This run uses the IHP SG13G2 PDK with a modified .lib file. The gates' delay, capacitance and power values were changed, so the results differ from those of the original IHP SG13G2. The other PDK files (.lef, .gds, wire RC) are unchanged.

<file path="config.mk">
export PLATFORM = ihp-sg13g2
export DESIGN_NAME = vec3_join
export DESIGN_NICKNAME = d
export VERILOG_FILES = /design/src/rtl/vec3_join.sv
export SDC_FILE = /design/constraint.sdc
export NUM_CORES = 1
export LEC_CHECK = 0
export ABC_CLOCK_PERIOD_IN_PS = 4100
export BUFFER_PORTS_ARGS = -buffer_cell sg13g2_buf_2
export CAP_MARGIN = 30
export CORE_MARGIN = 22
export CORE_UTILIZATION = 55
export CTS_CLUSTER_DIAMETER = 200
export CTS_CLUSTER_SIZE = 4
export DETAILED_ROUTE_END_ITERATION = 16
export LIB_FILES = /design/modified/sg13g2_stdcell_typ_1p20V_25C.lib
export PLACE_DENSITY = 0.79
export SLEW_MARGIN = 20
export SYNTH_ARGS = -nofsm -noshare
export SYNTH_HDL_FRONTEND = slang
export SYNTH_SLANG_ARGS = --single-unit
</file>
<file path="constraint.sdc">
create_clock -name clock -period 4.1 [get_ports clock]
set_input_delay 0.82 -clock clock [delete_from_list [all_inputs] [get_ports clock]]
set_output_delay 0.82 -clock clock [all_outputs]
set_load 0.02 [all_outputs]
</file>
<file path="src/rtl/vec3_join.sv">
`default_nettype none
// ============================================================================
// Module   : vec3_join
// Purpose  : Pairs two FWFT 3-component vector streams (A, B) into one
//            buffered stream of (x, y) operand pairs. The pairs are presented
//            through a first-word-fall-through read port (out_empty / out_rd_en).
// Ports    : clock, reset             - rising-edge clock, sync active-high reset
//            a_din/a_empty/a_rd_en   - upstream FIFO A head, empty flag, pop
//            b_din/b_empty/b_rd_en   - upstream FIFO B head, empty flag, pop
//            x, y                    - A / B vectors of the buffer head pair
//            out_empty/out_rd_en     - consumer empty flag and pop
//            out_count               - number of pairs currently buffered
// Revision : 1.0 - initial release
// ============================================================================
module vec3_join #(
    parameter int DATA_WIDTH = 32,
    parameter int DEPTH      = 4
) (
    input  logic                         clock,
    input  logic                         reset,
    input  logic signed [DATA_WIDTH-1:0] a_din [3],
    input  logic                         a_empty,
    output logic                         a_rd_en,
    input  logic signed [DATA_WIDTH-1:0] b_din [3],
    input  logic                         b_empty,
    output logic                         b_rd_en,
    output logic signed [DATA_WIDTH-1:0] x [3],
    output logic signed [DATA_WIDTH-1:0] y [3],
    output logic                         out_empty,
    input  logic                         out_rd_en,
    output logic [$clog2(DEPTH):0]       out_count
);

    localparam int                 c_PTR_W = $clog2(DEPTH);
    localparam logic [c_PTR_W:0]   c_FULL  = (c_PTR_W + 1)'(DEPTH);

    logic signed [DATA_WIDTH-1:0] r_mem_x [DEPTH][3];
    logic signed [DATA_WIDTH-1:0] r_mem_y [DEPTH][3];
    logic [c_PTR_W-1:0]           r_wr_ptr;
    logic [c_PTR_W-1:0]           r_rd_ptr;
    logic [c_PTR_W:0]             r_count;
    logic                         w_push;
    logic                         w_pop;

    // Push depends only on upstream availability and buffer space, never on
    // out_rd_en, so no combinational path runs from consumer to producers.
    // Gating with reset keeps both upstream pops low while reset is held.
    always_comb begin
        w_push = 1'b0;
        w_pop  = 1'b0;
        w_push = !reset && !a_empty && !b_empty && (r_count < c_FULL);
        w_pop  = out_rd_en && (r_count != '0);
    end

    assign a_rd_en = w_push;
    assign b_rd_en = w_push;

    always_ff @(posedge clock) begin
        if (reset) begin
            r_wr_ptr <= '0;
            r_rd_ptr <= '0;
            r_count  <= '0;
            for (int i = 0; i < DEPTH; i++) begin
                for (int j = 0; j < 3; j++) begin
                    r_mem_x[i][j] <= '0;
                    r_mem_y[i][j] <= '0;
                end
            end
        end else begin
            if (w_push) begin
                r_mem_x[r_wr_ptr] <= a_din;
                r_mem_y[r_wr_ptr] <= b_din;
                r_wr_ptr          <= r_wr_ptr + 1'b1;
            end
            if (w_pop) begin
                r_rd_ptr <= r_rd_ptr + 1'b1;
            end
            case ({w_push, w_pop})
                2'b10:   r_count <= r_count + 1'b1;
                2'b01:   r_count <= r_count - 1'b1;
                default: r_count <= r_count;
            endcase
        end
    end

    // Head pair is read combinationally; an empty buffer never bypasses input.
    assign x         = r_mem_x[r_rd_ptr];
    assign y         = r_mem_y[r_rd_ptr];
    assign out_empty = (r_count == '0);
    assign out_count = r_count;

endmodule
`default_nettype wire

</file>
<file path="ihp-sg13g2_excerpts/config.mk">
# Some lines of ihp-sg13g2/config.mk
# A value set with ?= is a default, which the design's own settings replace.
export DONT_USE_CELLS += \
sg13g2_lgcp_1 \
sg13g2_sighold \
sg13g2_slgcp_1 \
sg13g2_dfrbp_2
export IO_PLACER_V ?= Metal2
export IO_PLACER_H ?= Metal3
export CORE_MARGIN ?= 17.5
export PLACE_DENSITY ?= 0.65
export MIN_ROUTING_LAYER    ?= Metal2
export MAX_ROUTING_LAYER    ?= Metal5
</file>
<file path="ihp-sg13g2_excerpts/tech.lef">
# Some lines of ihp-sg13g2/lef/sg13g2_tech.lef
LAYER Metal1
  TYPE ROUTING ;
  DIRECTION HORIZONTAL ;
  PITCH 0.42 ;
  WIDTH 0.16 ;
END Metal1
LAYER Metal2
  TYPE ROUTING ;
  DIRECTION VERTICAL ;
  PITCH 0.48 ;
  WIDTH 0.20 ;
END Metal2
LAYER Metal3
  TYPE ROUTING ;
  DIRECTION HORIZONTAL ;
  PITCH 0.42 ;
  WIDTH 0.20 ;
END Metal3
LAYER Metal4
  TYPE ROUTING ;
  DIRECTION VERTICAL ;
  PITCH 0.48 ;
  WIDTH 0.20 ;
END Metal4
LAYER Metal5
  TYPE ROUTING ;
  DIRECTION HORIZONTAL ;
  PITCH 0.42 ;
  WIDTH 0.20 ;
END Metal5
# Some lines of ihp-sg13g2/lef/sg13g2_stdcell.lef
SITE CoreSite
  CLASS CORE ;
  SIZE 0.48 BY 3.78 ;
END CoreSite
</file>
<file path="ihp-sg13g2_excerpts/setRC.tcl">
# Some lines of ihp-sg13g2/setRC.tcl
# Resistance in kohm and capacitance in pF, per um of wire. Final timing uses extracted values instead.
set_layer_rc -layer Metal2 -resistance 2.53519E-03 -capacitance 1.69121E-04
set_layer_rc -layer Metal3 -resistance 1.54329E-03 -capacitance 1.82832E-04
set_layer_rc -layer Metal4 -resistance 6.31424E-04 -capacitance 1.66454E-04
set_layer_rc -layer Metal5 -resistance 6.84051E-04 -capacitance 8.57431E-05
set_wire_rc -signal -resistance 2.07259E-03 -capacitance 1.73072E-04
set_wire_rc -clock -resistance 2.48603E-03 -capacitance 1.44812E-04
</file>
<file path="ihp-sg13g2_excerpts/modified/cells.lib">
/* Modified .lib (not the original IHP SG13G2 values) */
/* An excerpt, not the whole library; the values are the modified ones that the flow read. It holds,
   for a selection of cell families, the type with the most instances after synthesis of run 1. Some
   cells of the worst setup path after layout of run 1 are included. Delay tables are given for some
   arcs of that path, cut to the rows and columns near its slews and loads. Where several tables fit
   an arc's edges, the slowest sets its delay; tables that set no delay on this path are left out.
   Further tables are examples, with their first few index points only. Other cells, attributes and
   tables are omitted. */
/* /design/modified/sg13g2_stdcell_typ_1p20V_25C.lib (modified) */
library (sg13g2_stdcell_typ_1p20V_25C) {
  delay_model : table_lookup;
  capacitive_load_unit (1,pf);
  leakage_power_unit : "1pW";
  time_unit : "1ns";
  voltage_unit : "1V";
  nom_voltage : 1.2;
  power_lut_template (POWER_7x7ds1) {
    variable_1 : input_transition_time;
    variable_2 : total_output_net_capacitance;
  }
  lu_table_template (TIMING_DELAY_7x7ds1) {
    variable_1 : input_net_transition;
    variable_2 : total_output_net_capacitance;
  }
  power_lut_template (passive_POWER_7x1ds1) {
    variable_1 : input_transition_time;
  }
  cell (sg13g2_a21oi_1) {
    area : 9.072;
    cell_leakage_power : 242.691;
    pin (Y) {
      direction : "output";
      function : "!((A1*A2)+B1)";
      timing () {
        related_pin : "A1";
        timing_sense : negative_unate;
        timing_type : combinational;
        cell_rise (TIMING_DELAY_7x7ds1) {
          index_1 ("0.0186, 0.0966");
          index_2 ("0.001, 0.0234, 0.039");
          values ( \
            "0.0905367, 0.344897, 0.51866", \
            "0.14021, 0.407543, 0.582125" \
          );
        }
      }
    }
    pin (A1) {
      direction : "input";
      capacitance : 0.00271253;
      rise_capacitance : 0.00268733;
      fall_capacitance : 0.00273773;
    }
    pin (A2) {
      direction : "input";
      capacitance : 0.00274454;
      rise_capacitance : 0.00278624;
      fall_capacitance : 0.00270284;
    }
    pin (B1) {
      direction : "input";
      capacitance : 0.00259046;
      rise_capacitance : 0.00265392;
      fall_capacitance : 0.00252701;
    }
  }
  cell (sg13g2_and3_1) {
    area : 12.7008;
    cell_leakage_power : 227.326;
    pin (X) {
      direction : "output";
      function : "(A*B*C)";
      timing () {
        related_pin : "A";
        timing_sense : positive_unate;
        timing_type : combinational;
        cell_rise (TIMING_DELAY_7x7ds1) {
          index_1 ("0.0186, 0.0966, 0.174");
          index_2 ("0.001, 0.0234, 0.039");
          values ( \
            "0.142942, 0.263158, 0.333059", \
            "0.193503, 0.314531, 0.38489", \
            "0.23031, 0.353778, 0.424172" \
          );
        }
      }
    }
    pin (A) {
      direction : "input";
      capacitance : 0.00261179;
      rise_capacitance : 0.00260446;
      fall_capacitance : 0.00261911;
    }
    pin (B) {
      direction : "input";
      capacitance : 0.00258984;
      rise_capacitance : 0.00263323;
      fall_capacitance : 0.00254646;
    }
    pin (C) {
      direction : "input";
      capacitance : 0.00259815;
      rise_capacitance : 0.00265391;
      fall_capacitance : 0.0025424;
    }
  }
  cell (sg13g2_buf_1) {
    area : 7.2576;
    cell_leakage_power : 170.991;
    pin (X) {
      direction : "output";
      function : "A";
      timing () {
        related_pin : "A";
        timing_sense : positive_unate;
        timing_type : combinational;
        cell_rise (TIMING_DELAY_7x7ds1) {
          index_1 ("0.0186, 0.0966");
          index_2 ("0.039, 0.0648, 0.108, 0.18");
          values ( \
            "0.192258, 0.279291, 0.424672, 0.666974", \
            "0.233379, 0.320275, 0.465879, 0.708063" \
          );
        }
      }
    }
    pin (A) {
      direction : "input";
      capacitance : 0.00210495;
      rise_capacitance : 0.00213224;
      fall_capacitance : 0.00207767;
    }
  }
  cell (sg13g2_buf_2) {
    area : 9.072;
    pin (X) {
      direction : "output";
      function : "A";
      timing () {
        related_pin : "A";
        timing_sense : positive_unate;
        timing_type : combinational;
        cell_rise (TIMING_DELAY_7x7ds1) {
          index_1 ("0.3294, 0.6408");
          index_2 ("0.0468, 0.078");
          values ( \
            "0.277958, 0.330073", \
            "0.348176, 0.399745" \
          );
        }
        cell_fall (TIMING_DELAY_7x7ds1) {
          index_1 ("0.0186, 0.0966");
          index_2 ("0.001, 0.0468, 0.078");
          values ( \
            "0.0738677, 0.148307, 0.190824", \
            "0.117768, 0.19378, 0.2364" \
          );
        }
      }
    }
    pin (A) {
      direction : "input";
      capacitance : 0.00243591;
      rise_capacitance : 0.00247659;
      fall_capacitance : 0.00239523;
    }
  }
  cell (sg13g2_buf_4) {
    area : 14.5152;
    pin (X) {
      direction : "output";
      function : "A";
      timing () {
        related_pin : "A";
        timing_sense : positive_unate;
        timing_type : combinational;
        cell_rise (TIMING_DELAY_7x7ds1) {
          index_1 ("0.0966, 0.174, 0.3294");
          index_2 ("0.001, 0.0936, 0.156");
          values ( \
            "0.1362, 0.229118, 0.282108", \
            "0.171903, 0.267814, 0.320599", \
            "0.225079, 0.327483, 0.378932" \
          );
        }
      }
    }
    pin (A) {
      direction : "input";
      capacitance : 0.003443;
      rise_capacitance : 0.00358906;
      fall_capacitance : 0.00329695;
    }
  }
  cell (sg13g2_dfrbpq_1) {
    area : 48.9888;
    cell_leakage_power : 745.353;
    pin (Q) {
      direction : "output";
      function : "IQ";
      timing () {
        related_pin : "CLK";
        timing_sense : non_unate;
        timing_type : rising_edge;
        cell_rise (TIMING_DELAY_7x7ds1) {
          index_1 ("0.0186, 0.0966, 0.174");
          index_2 ("0.0648, 0.108, 0.18");
          values ( \
            "0.52195, 0.70724, 1.01596", \
            "0.580701, 0.766114, 1.07504", \
            "0.620267, 0.805622, 1.11442" \
          );
        }
      }
    }
    pin (CLK) {
      direction : "input";
      capacitance : 0.00362828;
      rise_capacitance : 0.00388985;
      fall_capacitance : 0.00332312;
      internal_power () {
        rise_power (passive_POWER_7x1ds1) {
          index_1 ("0.0186, 0.0966");
          values ( \
            "0.0110468, 0.0106605" \
          );
        }
      }
    }
    pin (D) {
      direction : "input";
      capacitance : 0.0018597;
      rise_capacitance : 0.00184648;
      fall_capacitance : 0.00187293;
    }
    pin (RESET_B) {
      direction : "input";
      capacitance : 0.00666352;
      rise_capacitance : 0.00667653;
      fall_capacitance : 0.00665268;
    }
    ff (IQ,IQN) {
      clear : "RESET_B'";
      clocked_on : "CLK";
      next_state : "D";
    }
  }
  cell (sg13g2_inv_1) {
    area : 5.4432;
    cell_leakage_power : 86.9444;
    pin (Y) {
      direction : "output";
      function : "!(A)";
      timing () {
        related_pin : "A";
        timing_sense : negative_unate;
        timing_type : combinational;
        cell_rise (TIMING_DELAY_7x7ds1) {
          index_1 ("0.0186, 0.0966, 0.174");
          index_2 ("0.001, 0.0234, 0.039");
          values ( \
            "0.0339318, 0.14008, 0.211426", \
            "0.0657251, 0.210175, 0.284364", \
            "0.0816078, 0.265699, 0.348541" \
          );
        }
      }
    }
    pin (A) {
      direction : "input";
      capacitance : 0.00344094;
      rise_capacitance : 0.00350304;
      fall_capacitance : 0.00337885;
    }
  }
  cell (sg13g2_mux2_1) {
    area : 18.144;
    cell_leakage_power : 384.289;
    pin (X) {
      direction : "output";
      function : "(!S*A0)+(S*A1)";
      internal_power () {
        related_pin : "S";
        rise_power (POWER_7x7ds1) {
          index_1 ("0.0186, 0.0966");
          index_2 ("0.001, 0.0234");
          values ( \
            "0.0112552, 0.0117271", \
            "0.0111419, 0.0115899" \
          );
        }
      }
    }
    pin (A0) {
      direction : "input";
      capacitance : 0.00316983;
      rise_capacitance : 0.00321823;
      fall_capacitance : 0.00312141;
    }
    pin (A1) {
      direction : "input";
      capacitance : 0.00328846;
      rise_capacitance : 0.00333667;
      fall_capacitance : 0.00324024;
    }
    pin (S) {
      direction : "input";
      capacitance : 0.00575735;
      rise_capacitance : 0.00581011;
      fall_capacitance : 0.00570459;
    }
  }
  cell (sg13g2_mux4_1) {
    area : 38.1024;
    pin (X) {
      direction : "output";
      function : "(A0*(!S0*!S1))+(A1*(S0*!S1))+(A2*(!S0*S1))+(A3*(S0*S1))";
      timing () {
        related_pin : "S0";
        timing_sense : negative_unate;
        timing_type : combinational;
        when : "(A2 * !A3 * S1)";
        cell_fall (TIMING_DELAY_7x7ds1) {
          index_1 ("0.3294, 0.6408, 1.263");
          index_2 ("0.001, 0.0234, 0.039");
          values ( \
            "0.323564, 0.411335, 0.454646", \
            "0.384082, 0.472145, 0.515312", \
            "0.471957, 0.560606, 0.604153" \
          );
        }
      }
    }
    pin (A0) {
      direction : "input";
      capacitance : 0.00317194;
      rise_capacitance : 0.0032215;
      fall_capacitance : 0.00312237;
    }
    pin (A1) {
      direction : "input";
      capacitance : 0.0031461;
      rise_capacitance : 0.00319263;
      fall_capacitance : 0.00309959;
    }
    pin (A2) {
      direction : "input";
      capacitance : 0.0031704;
      rise_capacitance : 0.00321799;
      fall_capacitance : 0.0031228;
    }
    pin (A3) {
      direction : "input";
      capacitance : 0.0032408;
      rise_capacitance : 0.00328706;
      fall_capacitance : 0.00319453;
    }
    pin (S0) {
      direction : "input";
      capacitance : 0.00940361;
      rise_capacitance : 0.011207;
      fall_capacitance : 0.00760027;
    }
    pin (S1) {
      direction : "input";
      capacitance : 0.00572058;
      rise_capacitance : 0.00578356;
      fall_capacitance : 0.00565759;
    }
  }
  cell (sg13g2_nand3_1) {
    area : 9.072;
    cell_leakage_power : 161.292;
    pin (Y) {
      direction : "output";
      function : "!(A*B*C)";
      timing () {
        related_pin : "A";
        timing_sense : negative_unate;
        timing_type : combinational;
        cell_rise (TIMING_DELAY_7x7ds1) {
          index_1 ("0.0186, 0.0966");
          index_2 ("0.001, 0.0234, 0.039");
          values ( \
            "0.0484192, 0.168942, 0.250663", \
            "0.093166, 0.250176, 0.334524" \
          );
        }
      }
    }
    pin (A) {
      direction : "input";
      capacitance : 0.00267819;
      rise_capacitance : 0.00271164;
      fall_capacitance : 0.00264473;
    }
    pin (B) {
      direction : "input";
      capacitance : 0.00279883;
      rise_capacitance : 0.00289687;
      fall_capacitance : 0.00270079;
    }
    pin (C) {
      direction : "input";
      capacitance : 0.00277063;
      rise_capacitance : 0.00288323;
      fall_capacitance : 0.00265802;
    }
  }
  cell (sg13g2_nor2b_1) {
    area : 9.072;
    cell_leakage_power : 152.402;
    pin (Y) {
      direction : "output";
      function : "!(A+!B_N)";
      timing () {
        related_pin : "A";
        timing_sense : negative_unate;
        timing_type : combinational;
        cell_rise (TIMING_DELAY_7x7ds1) {
          index_1 ("0.0186, 0.0966, 0.174");
          index_2 ("0.001, 0.0234, 0.039");
          values ( \
            "0.0452122, 0.215153, 0.330568", \
            "0.0745652, 0.260301, 0.375863", \
            "0.0903889, 0.303107, 0.420492" \
          );
        }
      }
      internal_power () {
        related_pin : "B_N";
        rise_power (POWER_7x7ds1) {
          index_1 ("0.0186, 0.0966");
          index_2 ("0.001, 0.0234");
          values ( \
            "0.00519535, 0.00539451", \
            "0.00507672, 0.00533164" \
          );
        }
      }
    }
    pin (A) {
      direction : "input";
      capacitance : 0.00362512;
      rise_capacitance : 0.00371675;
      fall_capacitance : 0.00353348;
    }
    pin (B_N) {
      direction : "input";
      capacitance : 0.00280975;
      rise_capacitance : 0.0028472;
      fall_capacitance : 0.00277232;
    }
  }
  cell (sg13g2_o21ai_1) {
    area : 9.072;
    cell_leakage_power : 292.538;
    pin (Y) {
      direction : "output";
      function : "!((A1+A2)*B1)";
      timing () {
        related_pin : "A1";
        timing_sense : negative_unate;
        timing_type : combinational;
        cell_rise (TIMING_DELAY_7x7ds1) {
          index_1 ("0.0186, 0.0966, 0.174");
          index_2 ("0.001, 0.0234, 0.039");
          values ( \
            "0.137693, 0.460672, 0.681827", \
            "0.196417, 0.527426, 0.749164", \
            "0.234601, 0.584556, 0.807106" \
          );
        }
      }
    }
    pin (A1) {
      direction : "input";
      capacitance : 0.00377614;
      rise_capacitance : 0.00387988;
      fall_capacitance : 0.00367239;
    }
    pin (A2) {
      direction : "input";
      capacitance : 0.00374147;
      rise_capacitance : 0.00395084;
      fall_capacitance : 0.0035321;
    }
    pin (B1) {
      direction : "input";
      capacitance : 0.00359479;
      rise_capacitance : 0.00369557;
      fall_capacitance : 0.003494;
    }
  }
  cell (sg13g2_or3_1) {
    area : 12.7008;
    cell_leakage_power : 195.077;
    pin (X) {
      direction : "output";
      function : "(A+B+C)";
      timing () {
        related_pin : "A";
        timing_sense : positive_unate;
        timing_type : combinational;
        cell_rise (TIMING_DELAY_7x7ds1) {
          index_1 ("0.0186, 0.0966, 0.174");
          index_2 ("0.001, 0.0234, 0.039");
          values ( \
            "0.131695, 0.269682, 0.35885", \
            "0.215102, 0.353893, 0.44298", \
            "0.271808, 0.412827, 0.501836" \
          );
        }
      }
    }
    pin (A) {
      direction : "input";
      capacitance : 0.00254235;
      rise_capacitance : 0.00255271;
      fall_capacitance : 0.00253199;
    }
    pin (B) {
      direction : "input";
      capacitance : 0.00247708;
      rise_capacitance : 0.00251309;
      fall_capacitance : 0.00244106;
    }
    pin (C) {
      direction : "input";
      capacitance : 0.00235502;
      rise_capacitance : 0.0024494;
      fall_capacitance : 0.00226064;
    }
  }
  cell (sg13g2_tiehi) {
    area : 7.2576;
    cell_leakage_power : 76.0666;
    pin (L_HI) {
      direction : "output";
      function : "1";
    }
  }
  cell (sg13g2_xnor2_1) {
    area : 14.5152;
    cell_leakage_power : 282.412;
    pin (Y) {
      direction : "output";
      function : "!(A^B)";
      timing () {
        related_pin : "A";
        timing_sense : non_unate;
        timing_type : combinational;
        cell_rise (TIMING_DELAY_7x7ds1) {
          index_1 ("0.0186, 0.0966");
          index_2 ("0.001, 0.0234, 0.039");
          values ( \
            "0.097913, 0.335547, 0.497425", \
            "0.147488, 0.393449, 0.555982" \
          );
        }
      }
    }
    pin (A) {
      direction : "input";
      capacitance : 0.00663371;
      rise_capacitance : 0.00667288;
      fall_capacitance : 0.00659455;
    }
    pin (B) {
      direction : "input";
      capacitance : 0.00600421;
      rise_capacitance : 0.00602934;
      fall_capacitance : 0.00597907;
    }
  }
}
</file>
# results with the modified .lib
# The excerpt's cells in the synthesized netlist of run 1
[synth_cell_usage] cell="dfrbpq_1" count=777 total_area_um2=38064.3
[synth_cell_usage] cell="nor2b_1" count=773 total_area_um2=7012.7
[synth_cell_usage] cell="mux2_1" count=769 total_area_um2=13952.7
[synth_cell_usage] cell="buf_1" count=311 total_area_um2=2257.1
[synth_cell_usage] cell="mux4_1" count=192 total_area_um2=7315.7
[synth_cell_usage] cell="buf_2" count=52 total_area_um2=471.7
[synth_cell_usage] cell="buf_4" count=38 total_area_um2=551.6
[synth_cell_usage] cell="a21oi_1" count=5 total_area_um2=45.4
[synth_cell_usage] cell="nand3_1" count=3 total_area_um2=27.2
[synth_cell_usage] cell="inv_1" count=3 total_area_um2=16.3
[synth_cell_usage] cell="xnor2_1" count=2 total_area_um2=29.0
[synth_cell_usage] cell="or3_1" count=2 total_area_um2=25.4
[synth_cell_usage] cell="o21ai_1" count=2 total_area_um2=18.1
[synth_cell_usage] cell="and3_1" count=1 total_area_um2=12.7
[synth_cell_usage] cell="tiehi" count=1 total_area_um2=7.3
[synth_cell_usage] cell="types not in the excerpt (11)" count=43 total_area_um2=1019.7
[synth_cell_usage] cell="all cells" count=2974 total_area_um2=70826.9

# Slew, load and delay along the final worst setup path of run 1
# Loads are pin plus wire capacitance. Wire resistance can move a delay away from a plain table lookup.
[layout_launch] kind="reg2out" launch_clock_arrival_ns=0.4882
[layout_arcs] cell="dfrbpq_1" arc="CLK -> Q" edges="rise -> rise" input_wire_delay_ns=0.0000 input_transition_ns=0.0252 output_load_pF=0.0796 cell_delay_ns=0.5893
[layout_arcs] cell="buf_2" arc="A -> X" edges="rise -> rise" input_wire_delay_ns=0.0006 input_transition_ns=0.5036 output_load_pF=0.0579 cell_delay_ns=0.3341
[layout_arcs] cell="buf_4" arc="A -> X" edges="rise -> rise" input_wire_delay_ns=0.0018 input_transition_ns=0.1558 output_load_pF=0.0606 cell_delay_ns=0.2243
[layout_arcs] cell="buf_1" arc="A -> X" edges="rise -> rise" input_wire_delay_ns=0.0011 input_transition_ns=0.0945 output_load_pF=0.0771 cell_delay_ns=0.3595
[layout_arcs] cell="mux4_1" arc="S0 -> X" edges="rise -> fall" input_wire_delay_ns=0.0002 input_transition_ns=0.3833 output_load_pF=0.0156 cell_delay_ns=0.3912
[layout_arcs] cell="buf_2" arc="A -> X" edges="fall -> fall" input_wire_delay_ns=0.0003 input_transition_ns=0.0915 output_load_pF=0.0240 cell_delay_ns=0.1528
[layout_capture] t_arrival_ns=2.5438 required_ns=3.2800 setup_slack_ns=0.7362

# results with the modified .lib
==> impl_metrics.tcl, run 1 <==
set metrics [dict create \
    outcome "finished, violations left" \
    violations "fanout limit" \
    drc 0 \
    cts_setup_buffers 0 \
    max_freq_mhz 297 \
    startpoint_type "register" \
    ctsResizeCount 0 \
    multiInputGateArea_mm2 0.0286 \
    vias_per_cell 5.61 \
    finClkSkew_ns 0.0146 \
    drv_slew 0 \
    max-cap-violations 0 \
    finalWirelength_um 132000 \
    regArea_mm2 0.0381 \
    start_util 0.556 \
    antenna_left 0 \
    netlist_area_mm2 0.0708 \
    dp_hpwl_um 97300 \
    ios 395 \
    hold_buffers 0 \
    die_w_um 403 \
    diodes 0 \
    min_period_over_period 0.820 \
    final_nets 4496 \
    crit_type "reg -> out" \
    synth.most_common_cell "dfrbpq_1" \
    ys_seq_area_frac 0.537 \
    synthCells 2974 \
    power.leakage_nw 4320 \
    synthTopCellsByCount "dfrbpq_1, nor2b_1, mux2_1" \
    areaGrowthSynthToFinish_pct 26.8 \
    drt_iter0_drc 1020 \
    grt_pass1_wl_um 200000 \
    final-setup-viol-count 0 \
    worstPathCellList "buf_2 -> buf_4 -> buf_1 -> mux4_1 -> buf_2" \
    power_density_mw_per_mm2 277 \
    synth-seq-cells 777 \
    fp.coreArea_mm2 0.127 \
    io_buffers 394 \
    hold_path_class "reg -> reg" \
    syn_area_per_cell_um2 23.8 \
    drv_fanout 1 \
    drive_gt1_frac 0.161 \
    holdWs_ns 0.543 \
    num_rows 94 \
    synth.distinct_cells 26 \
    fillers 5112 \
    yosys_warnings 1 \
    setup-tns-final_ns 0 \
    num_tap_cells 0 \
    synth-main-ff-cell "dfrbpq_1" \
    die_area_mm2 0.162 \
    grt.overflow.total 0 \
    path_common_cell "buf_2" \
    fin_crit_ns 3.36 \
    path_clk_slew_ns 0.03 \
    synth_top_cell_by_area "dfrbpq_1" \
    cts.sink_count 777 \
    worstPathArrival_ns 2.54 \
    end_kind "output port" \
    grt_max_degree 17 \
    finalHoldViolations 0 \
    wire_per_inst_um 30.7 \
    num_vias 24123 \
    irDropWorstVdd_uv 4050 \
    die_y_um 403 \
    antenna_found_initial 0 \
    cts_tree "done" \
    track_usage 0.105 \
    cts_root_buf "buf_16" \
    tightest_slew_ns 0.636 \
    synthTopCellsByArea "dfrbpq_1, mux2_1, mux4_1" \
    slowest_delay_ns 0.59 \
    cts_htree_levels 5 \
    crit_slowest_cell "dfrbpq_1" \
    drt-pass1-iter-count 4 \
    numCtsBuffers 244 \
    power.total_w 0.0248 \
    critPathRequiredTime_ns 3.28 \
    slew_headroom 0.746 \
    synth_top_area_share 0.537 \
    clock_latency_ns 0.50 \
    gp_congestion 0.540 \
    grt_pass1_vias 27154 \
    path_max_fanout 7 \
    clockBufferDepth 4 \
    rsz0062_at_grt "no" \
]
## cells by family after synthesis
kind of cell,count (synthesis),synth area share
multiplexers,961,0.300
AND/OR/NAND/NOR,792,0.102
other,1,0.000102
AO/OA/AOI/OAI,9,0.00128
XOR/XNOR,2,0.000410
flip-flops,777,0.537
buffers and inverters,432,0.0584
## through the flow
| step | instances | utilization | cell area [um2] | setup WS [ns] |
|---|---|---|---|---|
| after floorplan | 3750 | - | 76500 | 1.88 |
| after global placement | 4053 | 0.616 | 78500 | 0.766 |
| after detailed placement | 4053 | 0.616 | 78500 | 0.705 |
| after CTS | 4302 | 0.705 | 89800 | 0.619 |
| after global routing | 4302 | 0.705 | 89800 | 0.522 |
| final | 4302 | 0.705 | 89800 | 0.736 |
## path summary, 6_finish.rpt
| kind | startpoint | endpoint | slack [ns] | cells after the start |
|---|---|---|---|---|
| max | register | x[49] | 0.74 | 5 |
| min | r_rd_ptr[1] | r_rd_ptr[1] | 0.54 | 2 |
| max reg2reg | out_count[2] | r_mem_y[3][89] | 1.41 | 6 |
| min reg2reg | r_rd_ptr[1] | r_rd_ptr[1] | 0.54 | 2 |
## worst max-delay path, delay by kind of cell, from the launching register on
family                 cells  cell delay (ns)
buffers and inverters      4             1.06
multiplexers               1             0.39
flip-flops                 1             0.59
## metal layers
| layer | GRT usage | up-vias | wire, um |
|---|---|---|---|
| Metal5 | 0.000337 | - | 114 |
| Metal4 | 0.000104 | 2 | 783 |
| Metal3 | 0.169 | 160 | 58300 |
| Metal2 | 0.260 | 11087 | 73000 |
| Metal1 | - | 12874 | - |
## state kept, by name, summed over array words and instances (netlist names), named ones only
register and cells:
r_mem_x 384, r_mem_y 384, out_count 3, r_rd_ptr 2, r_wr_ptr 2
## cell type report
type | instances | area share
Timing Repair Buffer | 731 | 0.0690
Inverter | 4 | 0.000263
Sequential cell | 777 | 0.424
Clock buffer | 249 | 0.125
Multi-Input combinational cell | 1764 | 0.319
Tie cell | 777 | 0.0628
## power by group
group	switching (W)	total, W	internal (W)
registers	0.0000474	0.0105	0.0104
clock network	0.00326	0.0133	0.0101
logic	0.000507	0.00103	0.000525
## placed cells by master, fill, tap and decap left out, types with 3 or more instances in the layout
cell type / instances
nor2b_1: 773
mux2_1: 769
mux4_1: 192
dfrbpq_1: 777
buf_2: 428
nor4_1: 3
tiehi: 777
buf_16: 247
inv_1: 3
a21oi_1: 5
nor2_1: 3
buf_4: 12
buf_8: 3
nand3_1: 3
buf_1: 290
Note: power is estimated with default switching activity, not from simulation.
==> run 2: changes to the inputs <==
- ABC_CLOCK_PERIOD_IN_PS: 4100 -> 2800
- CORE_UTILIZATION: 55 -> 54
- PLACE_DENSITY: 0.79 -> 0.81
- clock period: 4.1 -> 2.8 ns (I/O delays scaled with it)
# results with the modified .lib
==> run 2 against run 1 <==
  * Via count is 0.91% higher
  * The flow still finishes with violations (fanout limit)
  * Worst hold slack worse by 0.23 ns
  * Highest routed layer unchanged
  * Clock-buffer cell count stayed put
==> impl_metrics.tcl, run 2 (synthesis gave the netlist of run 1 again) <==
set metrics [dict create \
    outcome "finished, violations left" \
    violations "fanout limit" \
    cts.sink_count 777 \
    drt-pass1-iter-count 4 \
    multiInputGateArea_mm2 0.0286 \
    drv_fanout 1 \
    antenna_left 0 \
    num_vias 24342 \
    drc 0 \
    fin_util 0.694 \
    die_area_mm2 0.165 \
    final_nets 4525 \
    final-setup-viol-count 0 \
    grt_pass1_vias 27298 \
    path_max_fanout 8 \
    irDropWorstVdd_uv 6680 \
    clock_latency_ns 0.52 \
    worstPathArrival_ns 2.10 \
    wire_per_inst_um 31.3 \
    die_y_um 406 \
    grt_max_degree 17 \
    crit_type "reg -> out" \
    max_freq_mhz 377 \
    rsz0062_at_grt "no" \
    layout_common_cells "dfrbpq_1, tiehi, nor2b_1" \
    grt.overflow.total 0 \
    fp.coreArea_mm2 0.130 \
    finalWirelength_um 136000 \
    min_period_over_period 0.948 \
    dr_wl_metal3_um 59100 \
    hold_path_class "in -> reg" \
    dpl_worst_slack_ns 0.242 \
    gp_congestion 0.575 \
    vias_per_cell 5.62 \
    power.leakage_nw 4530 \
    cts_tree "done" \
    regArea_mm2 0.0381 \
    cp-endpoint "x[25]" \
    grt_pass1_wl_um 205000 \
    cts_htree_levels 5 \
    critPathRequiredTime_ns 2.24 \
    routed-wl-metal4_um 1830 \
    slowest_delay_ns 0.38 \
    antenna_found_initial 1 \
    power_density_mw_per_mm2 404 \
    reg2reg_from "out_count[2]" \
    drt-metal2-wl_um 74700 \
    hold_buffers 0 \
    ff2ff_setup_slack_ns 0.57 \
    holdWs_ns 0.310 \
    finalWorstSetupSlack_ns 0.145 \
    r2r_end "r_mem_y[1][73]" \
    finClkSkew_ns 0.0302 \
    setup-tns-final_ns 0 \
    io_buffers 394 \
    clockBufferDepth 4 \
    end_kind "output port" \
    drv_slew 0 \
    fin_crit_ns 2.66 \
    start_util 0.545 \
    drt_iter0_drc 1051 \
    max-cap-violations 0 \
    rr_worst_depth 6 \
    worstPathCellList "buf_8 -> buf_2 -> buf_2 -> mux4_1 -> buf_2" \
    ios 395 \
    cts_setup_buffers 0 \
    finalHoldViolations 0 \
    startpoint_type "register" \
    fillers 5211 \
    diodes 0 \
    track_usage 0.106 \
    cts_root_buf "buf_16" \
    power.total_w 0.0364 \
    drive_gt1_frac 0.167 \
    die_w_um 406 \
    num_tap_cells 0 \
    numCtsBuffers 244 \
    dp_hpwl_um 99300 \
    path_clk_slew_ns 0.03 \
    crit_slowest_cell "mux4_1" \
    num_rows 95 \
    slew_headroom 0.783 \
    areaGrowthSynthToFinish_pct 27.3 \
    path_common_cell "buf_2" \
    tightest_slew_ns 0.544 \
]
-- run 2: routing by layer --
metal / global-route usage / up-vias / part of all wire
Metal1: - / 12927 / -
Metal2: 0.261 / 11127 / 0.55
Metal3: 0.169 / 286 / 0.44
Metal4: 0.00107 / 2 / 0.014
Metal5: 0 / - / 0.00010
-- run 2: repair_timing --
action	in CTS	in global routing
pin swaps	0	0
gates cloned	0	0
setup endpoints to repair	1	9
resized for setup	1	5
-- run 2: per-stage QoR --
stage / area [um2] / cells
floorplan: 76500 / 3750
global route: 90200 / 4331
finish: 90200 / 4331
global placement: 78900 / 4082
detailed placement: 78900 / 4082
CTS: 90200 / 4331
-- run 2: cell type report --
type,instances,area share
clock buffers,249,0.125
inverters,4,0.000262
multi-input cells,1764,0.317
flip-flops and latches,777,0.422
tie cells,777,0.0625
repair buffers,760,0.0731
-- run 2: critical path, delay by kind of cell, from the launching register on --
family                 cells  cell delay, ns
buffers and inverters      4            0.87
DFF                        1            0.35
muxes                      1            0.38
-- run 2: where the power goes --
part / total, W / switching [W] / internal (W)
Clock: 0.0195 / 0.00479 / 0.0147
Combinational: 0.00153 / 0.000752 / 0.000778
Sequential: 0.0154 / 0.0000709 / 0.0153
Total: 0.0364 / 0.00561 / 0.0308
-- run 2: worst min path at each step --
stage / end / slack, ns / from / cells after the start
floorplan: register / 0.50 / r_rd_ptr[1] / 2
global placement: register / 0.52 / r_rd_ptr[1] / 2
detailed placement: r_mem_x[0][88] / 0.53 / r_mem_x[0][88] / 2
CTS: r_mem_y[1][76] / 0.23 / b_din[76] / 2
global route: r_mem_x[0][51] / 0.16 / a_din[51] / 2
finish: r_mem_x[0][93] / 0.31 / a_din[93] / 2
